===== config.mk =====
export PLATFORM = asap7
export DESIGN_NAME = weight_az_fsm
export DESIGN_NICKNAME = d
export VERILOG_FILES = /design/src/rtl/weight_az_fsm_pkg.sv /design/src/rtl/weight_az_fsm_l_mult_round.sv /design/src/rtl/weight_az_fsm.sv
export SDC_FILE = /design/constraint.sdc
export NUM_CORES = 2
export LEC_CHECK = 0
export ABC_CLOCK_PERIOD_IN_PS = 1615
export BUFFER_PORTS_ARGS = -buffer_cell BUFx4_ASAP7_75t_R
export CAP_MARGIN = 20
export CELL_PAD_IN_SITES_DETAIL_PLACEMENT = 1
export CELL_PAD_IN_SITES_GLOBAL_PLACEMENT = 1
export CORE_AREA = 1.5 1.5 30.5 30.7
export CORNER = WC
export CTS_BUF_LIST = BUFx4_ASAP7_75t_R
export DETAILED_ROUTE_END_ITERATION = 8
export DIE_AREA = 0 0 32 32.2
export HOLD_SLACK_MARGIN = 6.0
export PLACE_DENSITY = 0.85
export SYNTH_ARGS = -nofsm -noshare
export SYNTH_HDL_FRONTEND = slang
export SYNTH_SLANG_ARGS = --single-unit

===== constraint.sdc =====
# times in ps, capacitances in fF
create_clock -name clk -period 1615 [get_ports clk]
set_input_delay 242.25 -clock clk [delete_from_list [all_inputs] [get_ports clk]]
set_output_delay 242.25 -clock clk [all_outputs]
set_load 0.5 [all_outputs]

===== src/rtl/weight_az_fsm_pkg.sv =====
// Shared constants and types for the perceptual weighting (Weight_Az) stage.
package weight_az_fsm_pkg;

  // LP order and default memory geometry.
  localparam int unsigned LpOrder = 10;
  localparam int unsigned AddrW   = 12;
  localparam int unsigned DataW   = 32;

  // Scratch-memory bases: interpolated A coefficients per subframe and the
  // two weighted-coefficient output buffers (gamma1 / gamma2).
  localparam logic [11:0] InterpA1Base    = 12'h100;
  localparam logic [11:0] InterpA2Base    = 12'h110;
  localparam logic [11:0] WeightAzAp1Base = 12'h200;
  localparam logic [11:0] WeightAzAp2Base = 12'h210;

  // Controller states.
  typedef enum logic [2:0] {
    StIdle,
    StInit,
    StWait0,
    StCopy,
    StWait,
    StCalc,
    StDone
  } state_e;

endpackage


===== src/rtl/weight_az_fsm_l_mult_round.sv =====
// Combinational round(L_mult(x, y)) with ITU basic-op saturation.
// With WEIGHT_AZ_OVF_EN defined a saturation flag output is added.
module weight_az_fsm_l_mult_round (
  input  logic signed [15:0] x_i,
  input  logic signed [15:0] y_i,
`ifdef WEIGHT_AZ_OVF_EN
  output logic               sat_o,
`endif
  output logic        [15:0] r_o
);

  logic signed [31:0] prod;
  logic signed [31:0] lmult;
  logic signed [32:0] sum;
  logic               mult_sat;
  logic               round_sat;

  // Doubling multiply, then add 0.5 LSB of the upper half and saturate.
  always_comb begin
    prod      = 32'(x_i) * 32'(y_i);
    // Only -1 * -1 overflows the doubled product.
    mult_sat  = (x_i == 16'sh8000) && (y_i == 16'sh8000);
    lmult     = mult_sat ? 32'sh7FFF_FFFF : (prod <<< 1);
    sum       = 33'(lmult) + 33'sh0_0000_8000;
    round_sat = (sum > 33'sh0_7FFF_FFFF);
    r_o       = round_sat ? 16'h7FFF : sum[31:16];
  end

`ifdef WEIGHT_AZ_OVF_EN
  assign sat_o = mult_sat | round_sat;
`endif

endmodule


===== src/rtl/weight_az_fsm.sv =====
// Weight_Az controller: ap[i] = round(a[i] * gamma^i), i = 0..M, read from and
// written back to shared scratch memory. Memory reads have one cycle of
// latency; all memory-side outputs are registered.
// Optional build macro WEIGHT_AZ_OVF_EN adds a sticky saturation flag (ovf).
module weight_az_fsm
  import weight_az_fsm_pkg::*;
#(
  parameter int unsigned M      = LpOrder,
  parameter int unsigned ADDR_W = AddrW,
  parameter int unsigned DATA_W = DataW
) (
  input  logic              clk,
  input  logic              reset,
  input  logic              start,
  input  logic [15:0]       gamma,
  input  logic [ADDR_W-1:0] aAddr,
  input  logic [ADDR_W-1:0] apAddr,
  input  logic [DATA_W-1:0] memIn,
  output logic [ADDR_W-1:0] memReadAddr,
  output logic [ADDR_W-1:0] memWriteAddr,
  output logic [DATA_W-1:0] memOut,
  output logic              memWrite,
`ifdef WEIGHT_AZ_OVF_EN
  output logic              ovf,
`endif
  output logic              done
);

  localparam int unsigned IdxW = $clog2(M + 1);

  state_e            state_q, state_d;
  logic [ADDR_W-1:0] a_addr_q, a_addr_d;
  logic [ADDR_W-1:0] ap_addr_q, ap_addr_d;
  logic [15:0]       gamma_q, gamma_d;
  logic [15:0]       fac_q, fac_d;
  logic [IdxW-1:0]   i_q, i_d;
  logic [ADDR_W-1:0] rd_addr_q, rd_addr_d;
  logic [ADDR_W-1:0] wr_addr_q, wr_addr_d;
  logic [15:0]       wdata_q, wdata_d;
  logic              we_q, we_d;
  logic              done_q, done_d;

  logic [15:0]       ap_val;
  logic [15:0]       fac_val;

  // Upper half of the read word carries no information.
  logic              unused_mem_hi;
  assign unused_mem_hi = ^memIn[DATA_W-1:16];

`ifdef WEIGHT_AZ_OVF_EN
  logic ovf_q, ovf_d;
  logic ap_sat, fac_sat;
`endif

  // ap[i] = round(a[i] * fac), fac = gamma^i.
  weight_az_fsm_l_mult_round u_ap_mult (
    .x_i   (memIn[15:0]),
`ifdef WEIGHT_AZ_OVF_EN
    .sat_o (ap_sat),
`endif
    .y_i   (fac_q),
    .r_o   (ap_val)
  );

  // Next power of gamma.
  weight_az_fsm_l_mult_round u_fac_mult (
    .x_i   (fac_q),
`ifdef WEIGHT_AZ_OVF_EN
    .sat_o (fac_sat),
`endif
    .y_i   (gamma_q),
    .r_o   (fac_val)
  );

  // State and datapath registers; async reset abandons any run in progress.
  always_ff @(posedge clk or posedge reset) begin
    if (reset) begin
      state_q   <= StIdle;
      a_addr_q  <= '0;
      ap_addr_q <= '0;
      gamma_q   <= '0;
      fac_q     <= '0;
      i_q       <= '0;
      rd_addr_q <= '0;
      wr_addr_q <= '0;
      wdata_q   <= '0;
      we_q      <= 1'b0;
      done_q    <= 1'b0;
`ifdef WEIGHT_AZ_OVF_EN
      ovf_q     <= 1'b0;
`endif
    end else begin
      state_q   <= state_d;
      a_addr_q  <= a_addr_d;
      ap_addr_q <= ap_addr_d;
      gamma_q   <= gamma_d;
      fac_q     <= fac_d;
      i_q       <= i_d;
      rd_addr_q <= rd_addr_d;
      wr_addr_q <= wr_addr_d;
      wdata_q   <= wdata_d;
      we_q      <= we_d;
      done_q    <= done_d;
`ifdef WEIGHT_AZ_OVF_EN
      ovf_q     <= ovf_d;
`endif
    end
  end

  // Next-state and datapath control.
  always_comb begin
    state_d   = state_q;
    a_addr_d  = a_addr_q;
    ap_addr_d = ap_addr_q;
    gamma_d   = gamma_q;
    fac_d     = fac_q;
    i_d       = i_q;
    rd_addr_d = rd_addr_q;
    wr_addr_d = wr_addr_q;
    wdata_d   = wdata_q;
    we_d      = 1'b0;
    done_d    = done_q;
`ifdef WEIGHT_AZ_OVF_EN
    ovf_d     = ovf_q;
`endif

    unique case (state_q)
      StIdle: begin
        if (start) begin
          gamma_d   = gamma;
          fac_d     = gamma;
          a_addr_d  = aAddr;
          ap_addr_d = apAddr;
          done_d    = 1'b0;
`ifdef WEIGHT_AZ_OVF_EN
          ovf_d     = 1'b0;
`endif
          state_d   = StInit;
        end
      end
      StInit: begin
        rd_addr_d = a_addr_q;
        state_d   = StWait0;
      end
      StWait0: begin
        state_d = StCopy;
      end
      StCopy: begin
        // ap[0] = a[0] unchanged.
        we_d      = 1'b1;
        wr_addr_d = ap_addr_q;
        wdata_d   = memIn[15:0];
        i_d       = IdxW'(1);
        rd_addr_d = a_addr_q + ADDR_W'(1);
        state_d   = StWait;
      end
      StWait: begin
        state_d = StCalc;
      end
      StCalc: begin
        we_d      = 1'b1;
        wr_addr_d = ap_addr_q + ADDR_W'(i_q);
        wdata_d   = ap_val;
        fac_d     = fac_val;
`ifdef WEIGHT_AZ_OVF_EN
        ovf_d     = ovf_q | ap_sat | fac_sat;
`endif
        if (i_q == IdxW'(M)) begin
          state_d = StDone;
        end else begin
          i_d       = i_q + IdxW'(1);
          rd_addr_d = a_addr_q + ADDR_W'(i_q) + ADDR_W'(1);
          state_d   = StWait;
        end
      end
      StDone: begin
        done_d  = 1'b1;
        state_d = StIdle;
      end
      default: begin
        state_d = StIdle;
      end
    endcase
  end

  assign memReadAddr  = rd_addr_q;
  assign memWriteAddr = wr_addr_q;
  assign memOut       = {{(DATA_W - 16){1'b0}}, wdata_q};
  assign memWrite     = we_q;
  assign done         = done_q;
`ifdef WEIGHT_AZ_OVF_EN
  assign ovf          = ovf_q;
`endif

endmodule


==> impl_summary.log <==
INFO  metric run_status = finished, final reports clean
INFO  metric hpwl = 7970 um
INFO  metric area_enclosed_by_the_die_boundary = 1030 um2
INFO  metric post_route_cells_drive_above_1_share = 0.368
INFO  metric worstSetupStartpointType = register
INFO  metric fin_ws = approximately 27 ps
INFO  metric cts_made_buffers = 9
INFO  metric reg2regPathDepth = 29
INFO  metric place_inst = slightly below 4000
INFO  metric final.setup_skew = 12.5 ps
INFO  metric yosys_warnings = 1
INFO  metric finish.net_count = approximately 4300
INFO  metric dr_vias = ~27000
INFO  metric regToRegEndpoint = fac_q[11]
INFO  metric tightest_slew = 251 ps
INFO  metric worst-endpoint-arrival = 1694 ps
INFO  metric routabilityCongestion = 0.612
INFO  metric grt_start_max_net_pins = 80
INFO  metric overall_die_width = between 30 and 40 um
INFO  metric drt-pass1-iter-count = 6
INFO  metric final_antenna_net_count = 0
INFO  metric drc = 0
INFO  metric synth_cells = 3362
INFO  metric cp-end-kind = register
INFO  metric globalRouteTotalUtil = 0.108
INFO  metric cts_root_buf = BUFx4
INFO  metric fp.coreArea = 836 um2
INFO  metric timing.final.max_slew_violations = 0
INFO  metric tritoncts = done
INFO  metric finalHoldViolCount = 0
INFO  metric antenna_cells_inserted = 0
INFO  metric layout.cells.non_filler = about 4000
INFO  metric whs_path_depth = 1
INFO  metric min_to = wdata_q[9]
INFO  metric postLayoutCellArea = 414 um2
INFO  metric most-common-layout-cells = INVx1, FAx1, NOR2x1
INFO  metric cts_num_sinks = 105
INFO  metric die-height = 32.2 um
INFO  metric synth-seq-cells = 105
INFO  metric avgViaCountPerCell = between 6 and 7
INFO  metric dpl_cell_area = 406 um2
INFO  metric grt_first_pass_wirelength = 14500 um
INFO  metric worst-path-max-fanout = 6
INFO  metric detailedRoute.firstIterationViolations = 522
INFO  metric setup_violations = 0
INFO  metric min_path_type = reg -> reg
INFO  metric globalRouteOverflowTotal = 0
INFO  metric flow.area_growth_from_synthesis = 10.2%
INFO  metric synth_area_per_cell = 0.112 um2
INFO  metric critical_path_start_end_classification = reg -> reg
INFO  metric min-delay-start = wdata_q[9]
INFO  metric via_count_of_the_first_global_routing_pass = ~28000
INFO  metric setup.reg_to_reg.worst_slack = 27 ps
INFO  metric cts-htree-levels = 3
INFO  metric reg2reg_from = fac_q[5]
INFO  metric crit_path_max_incr_delay = 141 ps
INFO  metric clk-insertion-delay-late = 110 ps
INFO  metric fin_crit = 1588 ps
INFO  metric routedLengthm2 = 2890 um
INFO  metric start_util = 0.449
INFO  metric critPathSlowestCell = FAx1
INFO  metric min_period_over_period = 0.984
INFO  metric clk_pin_slew_worst_paths = 51 ps
INFO  metric m3_wirelength = 5040 um
INFO  metric cp_common_cell = FAx1
INFO  metric dp_worst_setup_slack = -89.8 ps
INFO  metric synth.cell_area = 376 um2
INFO  metric port_buffers = 100
INFO  metric final_common_cell = INVx1
INFO  metric max-slew-margin-rel = 0.216
INFO  metric io_pins = 133
INFO  metric synth_cell_type_count = 44
INFO  metric placement_rows = ~110
INFO  metric seq_area_frac_synth = 0.106
INFO  metric post_cts_hold_buffer_count = 0
INFO  metric postRouteWirelength = roughly 9300 um
INFO  metric routed_wire_length_per_instance = 2.32 um
INFO  metric clk_path_buf_depth = 2
INFO  metric clock.fmax = 630 MHz
INFO  metric m4_wirelength = 1130 um
INFO  metric max_cap_viol_count = 0
INFO  metric timing.critical_path.required = 1720 ps
routing by layer:
layer  global-route usage  share of wire  vias to the layer above
M1                      -              -                     9636
M2                  0.234           0.31                    16100
M3                  0.244           0.54                     1593
M4                 0.0266           0.12                      170
M5                 0.0148          0.021                        0
M6                      0              0                        0
M7                      0              0                        -
cell families (layout without fill, tap and decap cells):
logic type / after synthesis / in the layout / synth area share
AND/OR/NAND/NOR: 1051 / 1052 / 0.252
buffers and inverters: 1026 / 1269 / 0.135
XOR/XNOR: 280 / 280 / 0.120
other: 2 / 121 / 0.000233
flip-flops: 105 / 105 / 0.106
AO/OA/AOI/OAI: 368 / 368 / 0.113
adder cells (fa/ha/maj): 530 / 530 / 0.274
worst max-delay path: cells and delay by family, from the launching register on:
family / cells / cell delay, ps
compound gates: 5 / 203
xor+xnor: 2 / 105
fa+ha+maj: 8 / 581
buf+inv: 9 / 348
flops: 1 / 109
simple gates: 5 / 233
cells in the mapped netlist (all sizes together):
cell type,number,area [um2]
INV,829,36.3
FA,456,93.1
NOR2,312,27.3
AND2,274,24.0
BUF,197,14.6
XNOR2,162,26.0
NAND2,130,11.4
OR2,122,10.7
XOR2,118,18.9
DFFASRHQN,105,39.8
AO21,100,8.75
OA21,95,9.70
MAJ,74,9.71
AND3,64,5.60
OR3,62,5.44
OA211,40,4.67
AOI21,32,3.73
OR4,29,2.96
OAI21,24,2.80
AND4,23,2.35
AO32,19,2.22
OAI22,18,2.62
NOR3,13,2.08
OA31,13,2.84
AO31,10,2.33
AND5,8,0.933
OR5,8,0.933
NAND3,6,0.962
AO221,5,0.729
AOI211,4,0.700
OA22,3,0.437
AO211,2,0.467
AO222,1,0.175
AO22,1,0.131
AOI221,1,0.204
TIEHI,1,0.0437
TIELO,1,0.0437
registers in the layout, indices dropped and copies added (netlist names):
register      flops
a_addr_q         12
ap_addr_q        12
done              1
fac_q            16
gamma_q          16
i_q               4
memReadAddr      12
memWrite          1
memWriteAddr     12
state_q           3
wdata_q          16
layout make-up:
class / count / area (um2)
fillers: 6049 / 422
multi-input cells: 2230 / 285
flip-flops and latches: 105 / 39.8
repair buffers: 424 / 36.9
inverters: 829 / 36.6
well taps: 268 / 7.81
tie cells: 121 / 5.29
clock inverters: 7 / 1.21
clock buffers: 9 / 0.919
worst max-delay path by stage:
stage          startpoint          to  slack [ps]  cells past startpoint
2_1_floorplan    memIn[0]  wdata_q[0]        -128                     23
3_3_place_gp     memIn[5]  wdata_q[2]         -52                     27
3_5_place_dp     memIn[5]  wdata_q[4]         -90                     27
4_1_cts          fac_q[8]  wdata_q[4]         0.1                     26
5_1_grt          fac_q[5]   fac_q[12]         -16                     28
6_report         fac_q[5]   fac_q[11]          27                     29
timing repair:
action,4_1_cts,5_1_grt
endpoints found under the hold margin,0,0
cloned,0,1
setup endpoints to repair,15,31
setup buffers,8,47
gates resized for setup,2,25
pin swaps,4,32
metrics by stage:
step | hold WS [ps] | util | TNS [ps]
floorplan | 79.6 | - | -1508
finish | 81.8 | 0.495 | 0
global placement | 83.1 | 0.486 | -743
detailed placement | 83.7 | 0.486 | -1302
CTS | 82.6 | 0.489 | 0
global route | 85.1 | 0.495 | -159
Power is not shown: default switching activity piles up to over one toggle a cycle in this logic, so the estimate is an artifact.
